==> config.mk <==
export PLATFORM = asap7
export DESIGN_NAME = ahb_lite_master_flat
export DESIGN_NICKNAME = d
export VERILOG_FILES = /design/src/rtl/ahb_lite_master_if.sv /design/src/rtl/ahb_lite_master.sv /design/src/flat_wrapper.sv
export SDC_FILE = /design/constraint.sdc
export NUM_CORES = 1
export LEC_CHECK = 0
export ABC_AREA = 1
export BUFFER_PORTS_ARGS = -buffer_cell BUFx2_ASAP7_75t_R
export CAP_MARGIN = 10
export CORE_MARGIN = 3
export CORE_UTILIZATION = 53
export CORNER = TC
export DETAILED_ROUTE_END_ITERATION = 10
export PLACE_DENSITY = 0.8
export SYNTH_ARGS = -nofsm -noshare
export SYNTH_HDL_FRONTEND = slang
export SYNTH_SLANG_ARGS = --single-unit
export TNS_END_PERCENT = 100
==> constraint.sdc <==
# times in ps, capacitances in fF
create_clock -name clk -period 400 [get_ports clk]
set_clock_uncertainty 15 [all_clocks]
set_input_delay 40 -clock clk [delete_from_list [all_inputs] [get_ports clk]]
set_output_delay 40 -clock clk [all_outputs]
set_load 3 [all_outputs]
==> src/rtl/ahb_lite_master_if.sv <==
// Command/response handshake and AHB-Lite master bus signals of ahb_lite_master.
// The master modport is the initiator's view; slave is the view of the agent and bus around it.
interface ahb_lite_master_if;
    logic        cmd_valid;
    logic        cmd_ready;
    logic        cmd_write;
    logic [31:0] cmd_addr;
    logic [2:0]  cmd_size;
    logic [31:0] cmd_wdata;
    logic        rsp_valid;
    logic        rsp_ready;
    logic [31:0] rsp_rdata;
    logic        rsp_err;
    logic        rsp_timeout;
    logic [31:0] ahb_haddr_o;
    logic        ahb_hwrite_o;
    logic [2:0]  ahb_hsize_o;
    logic [2:0]  ahb_hburst_o;
    logic [3:0]  ahb_hprot_o;
    logic [1:0]  ahb_htrans_o;
    logic        ahb_hmastlock_o;
    logic [31:0] ahb_hwdata_o;
    logic        ahb_hready_i;
    logic        ahb_hresp_i;
    logic [31:0] ahb_hrdata_i;

    modport master (
        input  cmd_valid, cmd_write, cmd_addr, cmd_size, cmd_wdata, rsp_ready,
               ahb_hready_i, ahb_hresp_i, ahb_hrdata_i,
        output cmd_ready, rsp_valid, rsp_rdata, rsp_err, rsp_timeout,
               ahb_haddr_o, ahb_hwrite_o, ahb_hsize_o, ahb_hburst_o, ahb_hprot_o,
               ahb_htrans_o, ahb_hmastlock_o, ahb_hwdata_o
    );

    modport slave (
        output cmd_valid, cmd_write, cmd_addr, cmd_size, cmd_wdata, rsp_ready,
               ahb_hready_i, ahb_hresp_i, ahb_hrdata_i,
        input  cmd_ready, rsp_valid, rsp_rdata, rsp_err, rsp_timeout,
               ahb_haddr_o, ahb_hwrite_o, ahb_hsize_o, ahb_hburst_o, ahb_hprot_o,
               ahb_htrans_o, ahb_hmastlock_o, ahb_hwdata_o
    );
endinterface

==> src/rtl/ahb_lite_master.sv <==
// Single-outstanding AHB-Lite initiator: turns valid/ready commands into SINGLE
// transfers with wait-state, ERROR-response and bus-hang timeout handling.
module ahb_lite_master #(
    parameter int unsigned TIMEOUT_CYCLES = 1024,
    parameter logic [3:0]  HPROT_VAL      = 4'b0011
) (
    input  logic              clk,
    input  logic              resetn,
    ahb_lite_master_if.master bus
);
    typedef enum logic [1:0] {S_IDLE, S_ADDR, S_DATA, S_RESP} state_e;

    localparam logic [1:0]  HTRANS_IDLE   = 2'b00;
    localparam logic [1:0]  HTRANS_NONSEQ = 2'b10;
    localparam logic [15:0] TMO_LAST      = 16'(TIMEOUT_CYCLES - 1);

    state_e      state_q, state_d;
    logic [1:0]  htrans_q, htrans_d;
    logic [31:0] haddr_q, haddr_d;
    logic        hwrite_q, hwrite_d;
    logic [2:0]  hsize_q, hsize_d;
    logic [31:0] hwdata_q, hwdata_d;
    logic [31:0] wdata_q, wdata_d;
    logic        rsp_valid_q, rsp_valid_d;
    logic        rsp_err_q, rsp_err_d;
    logic        rsp_timeout_q, rsp_timeout_d;
    logic [31:0] rsp_rdata_q, rsp_rdata_d;
    logic [15:0] tmo_cnt_q, tmo_cnt_d;
    logic        cmd_legal;
    logic        tmo_hit;

    function automatic logic is_legal(input logic [2:0] size, input logic [1:0] addr_lo);
        case (size)
            3'd0:    return 1'b1;
            3'd1:    return ~addr_lo[0];
            3'd2:    return addr_lo == 2'b00;
            default: return 1'b0;
        endcase
    endfunction

    always_comb begin
        state_d       = state_q;
        htrans_d      = htrans_q;
        haddr_d       = haddr_q;
        hwrite_d      = hwrite_q;
        hsize_d       = hsize_q;
        hwdata_d      = hwdata_q;
        wdata_d       = wdata_q;
        rsp_valid_d   = rsp_valid_q;
        rsp_err_d     = rsp_err_q;
        rsp_timeout_d = rsp_timeout_q;
        rsp_rdata_d   = rsp_rdata_q;
        tmo_cnt_d     = tmo_cnt_q;
        cmd_legal     = is_legal(bus.cmd_size, bus.cmd_addr[1:0]);
        tmo_hit       = !bus.ahb_hready_i && (tmo_cnt_q == TMO_LAST);

        case (state_q)
            S_IDLE: begin
                if (bus.cmd_valid) begin
                    if (cmd_legal) begin
                        state_d   = S_ADDR;
                        htrans_d  = HTRANS_NONSEQ;
                        haddr_d   = bus.cmd_addr;
                        hwrite_d  = bus.cmd_write;
                        hsize_d   = bus.cmd_size;
                        wdata_d   = bus.cmd_wdata;
                        tmo_cnt_d = '0;
                    end else begin
                        // Rejected commands answer without touching the bus.
                        state_d       = S_RESP;
                        rsp_valid_d   = 1'b1;
                        rsp_err_d     = 1'b1;
                        rsp_timeout_d = 1'b0;
                        rsp_rdata_d   = '0;
                    end
                end
            end
            S_ADDR: begin
                if (bus.ahb_hready_i) begin
                    state_d   = S_DATA;
                    htrans_d  = HTRANS_IDLE;
                    tmo_cnt_d = '0;
                    if (hwrite_q) hwdata_d = wdata_q;
                end else if (tmo_hit) begin
                    state_d       = S_RESP;
                    htrans_d      = HTRANS_IDLE;
                    rsp_valid_d   = 1'b1;
                    rsp_err_d     = 1'b1;
                    rsp_timeout_d = 1'b1;
                    rsp_rdata_d   = '0;
                end else begin
                    tmo_cnt_d = tmo_cnt_q + 16'd1;
                end
            end
            S_DATA: begin
                // A two-cycle ERROR just looks like a wait state followed by completion.
                if (bus.ahb_hready_i) begin
                    state_d       = S_RESP;
                    rsp_valid_d   = 1'b1;
                    rsp_err_d     = bus.ahb_hresp_i;
                    rsp_timeout_d = 1'b0;
                    rsp_rdata_d   = (!hwrite_q && !bus.ahb_hresp_i) ? bus.ahb_hrdata_i : '0;
                end else if (tmo_hit) begin
                    state_d       = S_RESP;
                    htrans_d      = HTRANS_IDLE;
                    rsp_valid_d   = 1'b1;
                    rsp_err_d     = 1'b1;
                    rsp_timeout_d = 1'b1;
                    rsp_rdata_d   = '0;
                end else begin
                    tmo_cnt_d = tmo_cnt_q + 16'd1;
                end
            end
            S_RESP: begin
                if (bus.rsp_ready) begin
                    state_d     = S_IDLE;
                    rsp_valid_d = 1'b0;
                end
            end
            default: state_d = S_IDLE;
        endcase
    end

    always_ff @(posedge clk or negedge resetn) begin
        if (!resetn) begin
            state_q       <= S_IDLE;
            htrans_q      <= HTRANS_IDLE;
            haddr_q       <= '0;
            hwrite_q      <= 1'b0;
            hsize_q       <= '0;
            hwdata_q      <= '0;
            rsp_valid_q   <= 1'b0;
            rsp_err_q     <= 1'b0;
            rsp_timeout_q <= 1'b0;
            rsp_rdata_q   <= '0;
            tmo_cnt_q     <= '0;
        end else begin
            state_q       <= state_d;
            htrans_q      <= htrans_d;
            haddr_q       <= haddr_d;
            hwrite_q      <= hwrite_d;
            hsize_q       <= hsize_d;
            hwdata_q      <= hwdata_d;
            rsp_valid_q   <= rsp_valid_d;
            rsp_err_q     <= rsp_err_d;
            rsp_timeout_q <= rsp_timeout_d;
            rsp_rdata_q   <= rsp_rdata_d;
            tmo_cnt_q     <= tmo_cnt_d;
        end
    end

    // Captured write data is only consumed after a legal accept, so it needs no reset.
    always_ff @(posedge clk) begin
        wdata_q <= wdata_d;
    end

    assign bus.cmd_ready       = (state_q == S_IDLE);
    assign bus.rsp_valid       = rsp_valid_q;
    assign bus.rsp_rdata       = rsp_rdata_q;
    assign bus.rsp_err         = rsp_err_q;
    assign bus.rsp_timeout     = rsp_timeout_q;
    assign bus.ahb_haddr_o     = haddr_q;
    assign bus.ahb_hwrite_o    = hwrite_q;
    assign bus.ahb_hsize_o     = hsize_q;
    assign bus.ahb_hburst_o    = 3'b000;
    assign bus.ahb_hprot_o     = HPROT_VAL;
    assign bus.ahb_htrans_o    = htrans_q;
    assign bus.ahb_hmastlock_o = 1'b0;
    assign bus.ahb_hwdata_o    = hwdata_q;
endmodule

==> src/flat_wrapper.sv <==
// flat-port wrapper written by rule: the top's interface ports become plain ports
module ahb_lite_master_flat 
#(
    parameter int unsigned TIMEOUT_CYCLES = 1024,
    parameter logic [3:0]  HPROT_VAL      = 4'b0011
)
  (clk, resetn, bus_cmd_valid, bus_cmd_write, bus_cmd_addr, bus_cmd_size, bus_cmd_wdata, bus_rsp_ready, bus_ahb_hready_i, bus_ahb_hresp_i, bus_ahb_hrdata_i, bus_cmd_ready, bus_rsp_valid, bus_rsp_rdata, bus_rsp_err, bus_rsp_timeout, bus_ahb_haddr_o, bus_ahb_hwrite_o, bus_ahb_hsize_o, bus_ahb_hburst_o, bus_ahb_hprot_o, bus_ahb_htrans_o, bus_ahb_hmastlock_o, bus_ahb_hwdata_o);
  ahb_lite_master_if bus_i ();
  input  logic clk;
  input  logic resetn;
  input wire logic [$bits(bus_i.cmd_valid)-1:0] bus_cmd_valid;
  input wire logic [$bits(bus_i.cmd_write)-1:0] bus_cmd_write;
  input wire logic [$bits(bus_i.cmd_addr)-1:0] bus_cmd_addr;
  input wire logic [$bits(bus_i.cmd_size)-1:0] bus_cmd_size;
  input wire logic [$bits(bus_i.cmd_wdata)-1:0] bus_cmd_wdata;
  input wire logic [$bits(bus_i.rsp_ready)-1:0] bus_rsp_ready;
  input wire logic [$bits(bus_i.ahb_hready_i)-1:0] bus_ahb_hready_i;
  input wire logic [$bits(bus_i.ahb_hresp_i)-1:0] bus_ahb_hresp_i;
  input wire logic [$bits(bus_i.ahb_hrdata_i)-1:0] bus_ahb_hrdata_i;
  output wire logic [$bits(bus_i.cmd_ready)-1:0] bus_cmd_ready;
  output wire logic [$bits(bus_i.rsp_valid)-1:0] bus_rsp_valid;
  output wire logic [$bits(bus_i.rsp_rdata)-1:0] bus_rsp_rdata;
  output wire logic [$bits(bus_i.rsp_err)-1:0] bus_rsp_err;
  output wire logic [$bits(bus_i.rsp_timeout)-1:0] bus_rsp_timeout;
  output wire logic [$bits(bus_i.ahb_haddr_o)-1:0] bus_ahb_haddr_o;
  output wire logic [$bits(bus_i.ahb_hwrite_o)-1:0] bus_ahb_hwrite_o;
  output wire logic [$bits(bus_i.ahb_hsize_o)-1:0] bus_ahb_hsize_o;
  output wire logic [$bits(bus_i.ahb_hburst_o)-1:0] bus_ahb_hburst_o;
  output wire logic [$bits(bus_i.ahb_hprot_o)-1:0] bus_ahb_hprot_o;
  output wire logic [$bits(bus_i.ahb_htrans_o)-1:0] bus_ahb_htrans_o;
  output wire logic [$bits(bus_i.ahb_hmastlock_o)-1:0] bus_ahb_hmastlock_o;
  output wire logic [$bits(bus_i.ahb_hwdata_o)-1:0] bus_ahb_hwdata_o;
  assign bus_i.cmd_valid = bus_cmd_valid;
  assign bus_i.cmd_write = bus_cmd_write;
  assign bus_i.cmd_addr = bus_cmd_addr;
  assign bus_i.cmd_size = bus_cmd_size;
  assign bus_i.cmd_wdata = bus_cmd_wdata;
  assign bus_i.rsp_ready = bus_rsp_ready;
  assign bus_i.ahb_hready_i = bus_ahb_hready_i;
  assign bus_i.ahb_hresp_i = bus_ahb_hresp_i;
  assign bus_i.ahb_hrdata_i = bus_ahb_hrdata_i;
  assign bus_cmd_ready = bus_i.cmd_ready;
  assign bus_rsp_valid = bus_i.rsp_valid;
  assign bus_rsp_rdata = bus_i.rsp_rdata;
  assign bus_rsp_err = bus_i.rsp_err;
  assign bus_rsp_timeout = bus_i.rsp_timeout;
  assign bus_ahb_haddr_o = bus_i.ahb_haddr_o;
  assign bus_ahb_hwrite_o = bus_i.ahb_hwrite_o;
  assign bus_ahb_hsize_o = bus_i.ahb_hsize_o;
  assign bus_ahb_hburst_o = bus_i.ahb_hburst_o;
  assign bus_ahb_hprot_o = bus_i.ahb_hprot_o;
  assign bus_ahb_htrans_o = bus_i.ahb_htrans_o;
  assign bus_ahb_hmastlock_o = bus_i.ahb_hmastlock_o;
  assign bus_ahb_hwdata_o = bus_i.ahb_hwdata_o;
  ahb_lite_master #(.TIMEOUT_CYCLES(TIMEOUT_CYCLES), .HPROT_VAL(HPROT_VAL)) u_core (.clk(clk), .resetn(resetn), .bus(bus_i));
endmodule
== Word-level counts from Yosys, hierarchy flattened ==
Cells that the tools add are included.

* Muxes and demuxes: 44
* Equality and inequality tests: 12
* Bitwise operators: 1
* Reduce and logical (&&, ||, !) cells: 15
* $add $sub $neg: 1

{| class="wikitable"
|+ Operators with widths
! cell !! number
|-
| 2-to-1 mux 32 bit || 6
|-
| one-hot mux 32 bit (3 select lines) || 1
|-
| 2-to-1 mux 16 bit || 5
|-
| one-hot mux 16 bit (3 select lines) || 1
|-
| 2-to-1 mux 2 bit || 11
|-
| adder 16 x 1 -> 16 bit, second input constant || 1
|-
| equality test 16 x 10 -> 1 bit, second input constant || 1
|-
| 2-to-1 mux 1 bit || 14
|-
| AND reduction 4 bit || 3
|-
| inequality test 2 bit, second input constant || 5
|-
| one-hot mux 1 bit (3 select lines) || 3
|-
| one-hot mux 2 bit (4 select lines) || 1
|-
| one-hot mux 2 bit (3 select lines) || 1
|-
| AND reduction 3 bit || 2
|-
| equality test 2 bit, second input constant || 2
|-
| logical NOT 2 bit || 2
|-
| one-hot mux 1 bit (4 select lines) || 1
|-
| equality test 3 x 1 -> 1 bit, second input constant || 1
|-
| equality test 3 x 2 -> 1 bit, second input constant || 1
|-
| logical NOT 1 bit || 3
|-
| logical NOT 3 bit || 1
|-
| nonzero test 3 bit || 1
|-
| equality test 2 x 1 -> 1 bit, second input constant || 1
|-
| logical AND 1 bit || 2
|-
| 3 further kinds || 3
|}

* Flip-flop bits (word level): 155
* Input port bits: 106
* Word-level logic and storage cells: 85

== Depth between registers and ports, before layout ==
Gate-level depths: netlist (run 1).

* Word-level depth: 5
* Mapped depth: 10
* Depth with buffers taken out: 8

== Least setup slack after synthesis (run 1) ==
No wires, ideal clock.

* Kind: register to register
* Start: register u_core.tmo_cnt_q[8]
* End: register u_core.rsp_rdata_q[10], in the netlist u_core.bus.rsp_rdata[10]
* Setup time: 28.6 ps
* Arrival: 264.3 ps
* Clock period less this slack: 308.0 ps
* Path slack: 92.0 ps
* Stages on the path, launching flop included: 10
* Data required time: 356.4 ps
* Path buffers: 1
* Path through: DFFASRHQNx1 > NOR2x1 > NAND2x1 > NOR2x2 > NAND2x1 > NAND2x2 > BUFx6f > NOR2x1 > OAI21x1 > OAI21x1

* Word-level cells in the longest chain between the ends: 5
* Elaborated cells between the ends (all ways): 6
* Classes of those cells: eq/ne (1); mux (4); reduce/logical (1)

{| class="wikitable"
|+ RTL lines
! element !! RTL line !! source
|-
| start, declared || ahb_lite_master.sv:28 || <nowiki>logic [15:0] tmo_cnt_q, tmo_cnt_d;</nowiki>
|-
| start signal, assigned || ahb_lite_master.sv:148 || <nowiki>tmo_cnt_q <= tmo_cnt_d;</nowiki>
|-
| equality test 16 x 10 -> 1 bit * || ahb_lite_master.sv:55 || <nowiki>tmo_hit = !bus.ahb_hready_i && (tmo_cnt_q == TMO_LAST);</nowiki>
|-
| logical AND 1 bit * || ahb_lite_master.sv:55 ||
|-
| 2-to-1 mux 32 bit * || -- ||
|-
| 2-to-1 mux 32 bit, on equally long branches || -- ||
|-
| one-hot mux 32 bit (3 select lines) * || -- ||
|-
| end signal, assigned || ahb_lite_master.sv:147 || <nowiki>rsp_rdata_q <= rsp_rdata_d;</nowiki>
|-
| end, declared || ahb_lite_master.sv:27 || <nowiki>logic [31:0] rsp_rdata_q, rsp_rdata_d;</nowiki>
|}

Mark *: on every way between the ends. The rest lies on a longest branch, timed or not. The select of a mux whose other input is x is not followed.
A chain may end at the register's enable or synchronous reset.

== Final worst setup path (run 1) ==
* Start: register u_core.state_q[0]
* End: register u_core.haddr_q[30], in the netlist u_core.bus.ahb_haddr_o[30]

* Word-level cells in the longest chain between the ends: 2

{| class="wikitable"
|+ RTL lines
! element !! RTL line !! source
|-
| start, declared || ahb_lite_master.sv:17 || <nowiki>state_e state_q, state_d;</nowiki>
|-
| start signal, assigned || ahb_lite_master.sv:138 || <nowiki>state_q <= state_d;</nowiki>
|-
| logical NOT 2 bit || ahb_lite_master.sv:57 || <nowiki>case (state_q)</nowiki>
|-
| AND reduction 3 bit (no line) || -- ||
|-
| end signal, assigned || ahb_lite_master.sv:140 || <nowiki>haddr_q <= haddr_d;</nowiki>
|-
| end, declared || ahb_lite_master.sv:19 || <nowiki>logic [31:0] haddr_q, haddr_d;</nowiki>
|}

No other way between the ends.

==> results of run 1 <==
through the flow:
step | util | cells
2_1_floorplan | - | 935
3_3_place_gp | 0.6410 | 1215
3_5_place_dp | 0.6410 | 1215
4_1_cts | 0.7596 | 1497
5_1_grt | 0.7676 | 1520
6_report | 0.7676 | 1520
layout make-up:
cell class | count | area, um^2 | area share
Clock buffer | 19 | 3.922 | 0.02449
Timing Repair Buffer | 498 | 37.03 | 0.2312
Sequential cell | 155 | 55.96 | 0.3494
Multi-Input combinational cell | 468 | 46.10 | 0.2878
Tap cell | 106 | 3.091 | 0.01930
Inverter | 131 | 5.803 | 0.03623
Clock inverter | 12 | 2.522 | 0.01575
Tie cell | 131 | 5.730 | 0.03578
power by group:
part	total, W	leakage [nW]	switching (W)	internal [W]
logic	0.00119	81.0	0.000644	0.000546
clock network	0.000437	7.80	0.000210	0.000227
registers	0.000862	27.4	0.000147	0.000715
total	0.00249	116	0.00100	0.00149
cells in the final DEF (no fill, tap or decap), drive strengths merged, types with 2 or more instances in the layout:
cell         n
TIEHI      125
OR3          5
DFFHQN      32
OA21         6
DFFASRHQN  123
BUF        517
AND2        11
NAND2       22
NOR2       163
TIELO        6
AND3        39
AOI21       17
CKINVDC      5
AO21       112
OR2          3
OAI21       74
NOR3         7
OR4          2
NAND3        4
INV        138
worst max path at each step:
| stage | depth (start not counted) | start | slack, ps | endpoint |
|---|---|---|---|---|
| after floorplan | 9 | u_core.tmo_cnt_q[8] | 92 | u_core.bus.rsp_rdata[10] |
| after detailed placement | 9 | u_core.tmo_cnt_q[8] | 70 | u_core.bus.rsp_rdata[5] |
| after CTS | 7 | u_core.state_q[0] | 56 | u_core.bus.ahb_haddr_o[20] |
| after global placement | 9 | u_core.tmo_cnt_q[8] | 74 | u_core.bus.rsp_rdata[10] |
| final | 7 | u_core.state_q[0] | 28 | u_core.bus.ahb_haddr_o[30] |
| after global routing | 7 | u_core.state_q[0] | 32 | u_core.bus.ahb_haddr_o[31] |
sequential cells by signal (all words and copies together) (netlist names), 2 cells and up:
signal and flops:
u_core.bus.ahb_htrans_o 2, u_core.bus.ahb_hwdata_o 32, u_core.bus.rsp_rdata 32, u_core.state_q 2, u_core.wdata_q 32, u_core.bus.ahb_hsize_o 3
u_core.bus.ahb_haddr_o 32, u_core.tmo_cnt_q 16
per-layer routing:
metal	wire (um)	vias to the layer above
M5	200	0
M3	1461	659
M6	0	0
M7	0	-
M1	-	3579
M4	420	153
M2	968	4851
worst max-delay path: cells and delay by family (launching register included):
| family | cells | cell delay [ps] |
|---|---|---|
| AO/OA/AOI/OAI | 1 | 29 |
| AND/OR/NAND/NOR | 3 | 109 |
| buffers and inverters | 3 | 81 |
| flip-flops | 1 | 88 |
cell families (layout without fill, tap and decap cells):
group,Yosys count,after routing,synth area share
AO/OA/AOI/OAI,212,212,0.1959
flip-flops,155,155,0.4936
other,2,131,0.0007716
buffers and inverters,181,660,0.09902
AND/OR/NAND/NOR,256,256,0.2108
timing repair:
action	CTS	global route
hold endpoints to repair	225	12
hold buffers	251	23
gates resized for setup	0	0
==> results.ini, run 1 <==
[synth]
synth-async-reset-ratio = 0.7935
synth_area_per_cell_um2 = 0.1407
ys_seq_area_frac = 0.4936
ys_warn_count = 1
synth_cells = 806
synth_area_leaders = DFFASRHQNx1 41%, NOR2x1 12%, DFFHQNx1 8.2%
synth_area_um2 = 113.4
yosysUniqueCellTypes = 32
netlist.area_leader.share = 0.4113
yosysTopAreaCell = DFFASRHQNx1
yosys-top-cells-count = 157 x NOR2x1, 128 x INVx1, 123 x DFFASRHQNx1
synth_seq_cells = 155
synth.most_common_cell = NOR2x1
synthFlopType = DFFASRHQNx1

[drt]
via_count = 9242
dr.pass1.iters = 4
first_iter_violations = 154
postRouteAntennaNets = 0
wl_mm = 3.050
routedWlPerCell_um = 2.007
viasPerCell = 6.080
remaining_drc_errors = 0

[clock_tree]
cts_made_buffers = 17
postCtsSetupRepairBufs = 0
root_buffer = BUFx4
clkSlewWorstSetupHoldPaths_ps = 16
cts_tree = done
clockBufferDepth = 2
clk_latency_ps = 87
htreeDepth = 4
clock_sinks = 155

[worst_setup_path]
reg2reg_to = u_core.bus.ahb_haddr_o[30]
cp.arrival_ps = 433
cp_data_required_time_ps = 461
crit_fanout = 83
endpoint_kind = register
r2r_slack_ps = 28
r2r-start = u_core.state_q[0]
ff2ff_path_depth = 7
crit_slowest_cell = DFFASRHQNx1
critical_path_class = register to register
start_kind = register
cpPeakStageDelay_ps = 88
crit_chain = INVx3, OR4x2, NOR2x2, BUFx10, NOR2x1, AO21x1, BUFx2

[global_route]
gr-total-overflow = 0
use_m3 = 0.1677
grt_util_m2 = 0.1645
grt_pass1_vias = 8830
grt_util_m4 = 0.04414
grt_most_used_layer = M3
grt_max_degree = 84
grt_pass1_wl_mm = 4.661
grt_usage = 0.08435

[min_path]
hold_path_end = u_core.bus.ahb_haddr_o[0]
holdCritPathClass = input pin to register
worstHoldPathCells = 4
holdCritStartpoint = bus_cmd_addr[0]

[die]
io_pins = 220
start_util = 0.5434
core-area_um2 = 208.6
rows = 53
die_x_um = 20.63
die_h_um = 20.63
design.die.area_um2 = 425.4

[timing]
rsz0062_at_grt = no
setup_tns_ps = 0
timing.final.ws_setup_ps = 28.44
setup_viol = 0
slew_headroom = 0.5272
worst_pin_slew_ps = 151.3
min_period_ps = 371.6
whs_ps = 3.000
drv_slew = 0
hold_viol = 0
timing.fmax_ghz = 2.691
finalCritPeriodShare = 0.9289

[power_and_ir_drop]
p_leak_nw = 116.2
power_density_nw_per_um2 = 15550
worst_ir_drop_vdd_v = 0.005673
p_total_w = 0.002490

[cells_and_area]
drive_gt1_frac = 0.4335
area_growth_pct = 41.27
nFillCells = 946
stdcell_area_um2 = 160.2
antenna_cells = 0
nNetsFinal = 1508

[place]
place_area_um2 = 133.7
place_congestion = 0.5698
port-buffer-count = 211
post-place-ws_ps = 69.62
dpl.hpwl_mm = 2.059

[flow_run]
max_cap_violations = 0

[run_status]
status = completed

No activity file was read; power rests on OpenSTA's default activity.
==> run 2: changes to the inputs <==
--- a/config.mk
+++ b/config.mk
@@ -5,14 +5,14 @@
 export SDC_FILE = /design/constraint.sdc
 export NUM_CORES = 1
 export LEC_CHECK = 0
-export ABC_AREA = 1
 export BUFFER_PORTS_ARGS = -buffer_cell BUFx2_ASAP7_75t_R
 export CAP_MARGIN = 10
 export CORE_MARGIN = 3
 export CORE_UTILIZATION = 53
 export CORNER = TC
 export DETAILED_ROUTE_END_ITERATION = 10
-export PLACE_DENSITY = 0.8
+export PLACE_DENSITY = 0.81
+export SETUP_SLACK_MARGIN = 10.0
 export SYNTH_ARGS = -nofsm -noshare
 export SYNTH_HDL_FRONTEND = slang
 export SYNTH_SLANG_ARGS = --single-unit
==> constraint.sdc (replaced) <==
# times in ps, capacitances in fF
create_clock -name clk -period 482 [get_ports clk]
set_clock_uncertainty 15 [all_clocks]
set_input_delay 48.2 -clock clk [delete_from_list [all_inputs] [get_ports clk]]
set_output_delay 48.2 -clock clk [all_outputs]
set_load 3 [all_outputs]
==> results.ini, run 2 <==
[run_status]
status = completed

[cells_and_area]
nFillCells = 821  ; -13%
mostFrequentLayoutCell = BUFx2
drive_gt1_frac = 0.4596  ; +0.02607
nNetsFinal = 1355  ; -10%
area_growth_pct = 42.42
final_cell_mix = 434 x BUFx2, 125 x INVx1, 125 x TIEHIx1
antenna_cells = 0  ; unchanged
stdcell_area_um2 = 148.2  ; -7.5%

[clock_tree]
clk_latency_ps = 89  ; +2 ps
root_buffer = BUFx4
postCtsHoldBufs = 221  ; -12%
clockBufferDepth = 2  ; unchanged
cts_made_buffers = 17  ; unchanged
postCtsSetupRepairBufs = 0  ; unchanged
clock_sinks = 155  ; unchanged
clkSlewWorstSetupHoldPaths_ps = 19  ; +3 ps
cts_tree = done
cts_resized = 0  ; unchanged
htreeDepth = 4  ; unchanged

[drt]
wl_mm = 2.978  ; -2.4%
routedWlPerCell_um = 2.183  ; +8.8%
via_count = 8762  ; -5.2%
first_iter_violations = 255  ; +66%
viasPerCell = 6.424  ; +5.6%
postRouteAntennaNets = 0  ; unchanged
dr.pass1.iters = 4  ; unchanged
remaining_drc_errors = 0  ; unchanged

[worst_setup_path]
endpoint_kind = register
crit_chain = OR4x1, OR4x1, OA211x2, AO22x2, AO221x2
cp.depth = 5  ; -2
cp.arrival_ps = 480  ; +47 ps
r2r_slack_ps = 64  ; +35 ps
crit_slowest_cell = DFFASRHQNx1
critical_path_class = register to register
worst-path-buf-inv = 0  ; -3
cpPeakStageDelay_ps = 78  ; -9 ps
crit_fanout = 32  ; -61%
start_kind = register
critical-path-top-delay-family = compound AO/OA/AOI/OAI gates
cp_data_required_time_ps = 544  ; +82 ps
crit_top_cell = OR4x1
ff2ff_path_depth = 5  ; -2

[synth]
synthFlopType = DFFASRHQNx1
yosysUniqueCellTypes = 37  ; +16%
synth_area_per_cell_um2 = 0.1463  ; +4.0%
yosysTopAreaCell = DFFASRHQNx1
synth_cells = 711  ; -12%
synth_area_leaders = DFFASRHQNx1 45%, DFFHQNx1 9.0%, AO21x1 6.8%
yosys-top-cells-count = 125 x INVx1, 123 x DFFASRHQNx1, 81 x AO21x1
synth_area_um2 = 104.0  ; -8.2%
ys_warn_count = 1  ; unchanged
synth.most_common_cell = INVx1
synth_seq_cells = 155  ; unchanged
synth-async-reset-ratio = 0.7935  ; unchanged
netlist.area_leader.share = 0.4482  ; +0.03688
ys_seq_area_frac = 0.5378  ; +0.04427

[global_route]
grt_pass1_wl_mm = 4.470  ; -4.1%
gr-total-overflow = 0  ; unchanged
grt_max_degree = 70  ; -17%
grt_pass1_vias = 8180  ; -7.4%
grt_usage = 0.08737  ; +0.003021

[min_path]
holdCritPathClass = input pin to asynchronous set/reset pin

[place]
place_area_um2 = 124.8  ; -6.7%
place_congestion = 0.5419  ; -4.9%
port-buffer-count = 211  ; unchanged
dpl.hpwl_mm = 1.974  ; -4.1%

[power_and_ir_drop]
worst_ir_drop_vdd_v = 0.005037  ; -11%
power_density_nw_per_um2 = 12090  ; -22%
p_leak_nw = 107.4  ; -7.6%

[timing]
setup_tns_ps = 0  ; unchanged
hold_viol = 0  ; unchanged
finalCritPeriodShare = 0.8674  ; -0.06147
rsz0062_at_grt = no
min_period_ps = 418.1  ; +46.54 ps
timing.fmax_ghz = 2.392  ; -11%
worst_pin_slew_ps = 254.7  ; +103.5 ps
slew_headroom = 0.2039  ; -0.3233
setup_viol = 0  ; unchanged
drv_slew = 0  ; unchanged

[die]
start_util = 0.5402  ; -0.003156
core-area_um2 = 192.6  ; -7.7%
io_pins = 220  ; unchanged
rows = 51  ; -3.8%
design.die.area_um2 = 400.4  ; -5.9%
die_h_um = 20.01  ; -3.0%
die_x_um = 20.01  ; -3.0%

[flow_run]
max_cap_violations = 0  ; unchanged

==> run 2: cell types whose count changed in the layout (fill, tap and decap cells not counted), moves of 5 or more <==
cell and delta:
OR3x1 +6, AO21x2 -50, AO21x1 +19, OAI21x1 -70, AOI21x1 -13, NAND2x1 +18
NOR3x1 -6, BUFx2 -50, OA21x2 +33, BUFx6f -5, AO221x2 +32, NOR2x2 -6
NOR2x1 -84, OA211x2 +5
==> run 2: worst min-delay path, cell delays in order <==
cell and delay [ps]:
BUFx2 13, BUFx2 15, BUFx2 16, BUFx3 16, BUFx10 27
==> run 2: path summary, 6_finish.rpt <==
check	start	end
min	resetn	u_core.bus.rsp_rdata[9]
max reg2reg	u_core.tmo_cnt_q[0]	u_core.bus.rsp_rdata[15]
min reg2reg	u_core.tmo_cnt_q[14]	u_core.tmo_cnt_q[14]
max in group asynchronous	resetn	u_core.tmo_cnt_q[4]
min in group clk	bus_cmd_wdata[28]	u_core.wdata_q[28]
max	u_core.tmo_cnt_q[0]	u_core.bus.rsp_rdata[15]
==> run 2: where the power goes <==
part           internal (W)  switching (W)
registers          0.000561      0.0000849
clock network      0.000195       0.000180
logic              0.000341       0.000429
==> run 2: kinds of logic after synthesis <==
logic type             share of synthesized area
AO/OA/AOI/OAI                             0.2012
buffers and inverters                    0.09305
flip-flops                                0.5378
other                                  0.0008408
AND/OR/NAND/NOR                           0.1670
==> run 2: layout make-up <==
cell class	instances	area, um^2	share of cell area
multi-input combinational	377	38.32	0.2586
clock inverter	13	3.033	0.02047
timing repair buffer	442	32.69	0.2206
tie	131	5.730	0.03867
sequential	155	55.96	0.3776
inverter	125	5.468	0.03690
tap	102	2.974	0.02007
clock buffer	19	4.010	0.02706
==> run 2: routing by layer <==
layer  vias to the layer above  GRT usage  share of wire  wire length (um)
M6                           0          0              0                 0
M4                         116    0.05601           0.17               499
M3                         730     0.1648           0.46              1357
M2                        4644     0.1733           0.32               946
M1                        3270          -              -                 -
M7                           -          0              0                 0
M5                           2    0.03674          0.059               175
==> run 2: per-stage QoR <==
stage                     hold slack, ps  cells  utilization  power, W  setup slack (ps)
after global routing              0.1245   1364       0.7694  0.001849             52.46
after global placement             42.23   1108       0.6480  0.001358             76.85
after floorplan                    12.04    840            -  0.001193             130.7
final                            0.04360   1364       0.7694  0.001792             63.90
after CTS                        0.01310   1361       0.7683  0.001787             67.45
after detailed placement           42.99   1108       0.6480  0.001366             71.99
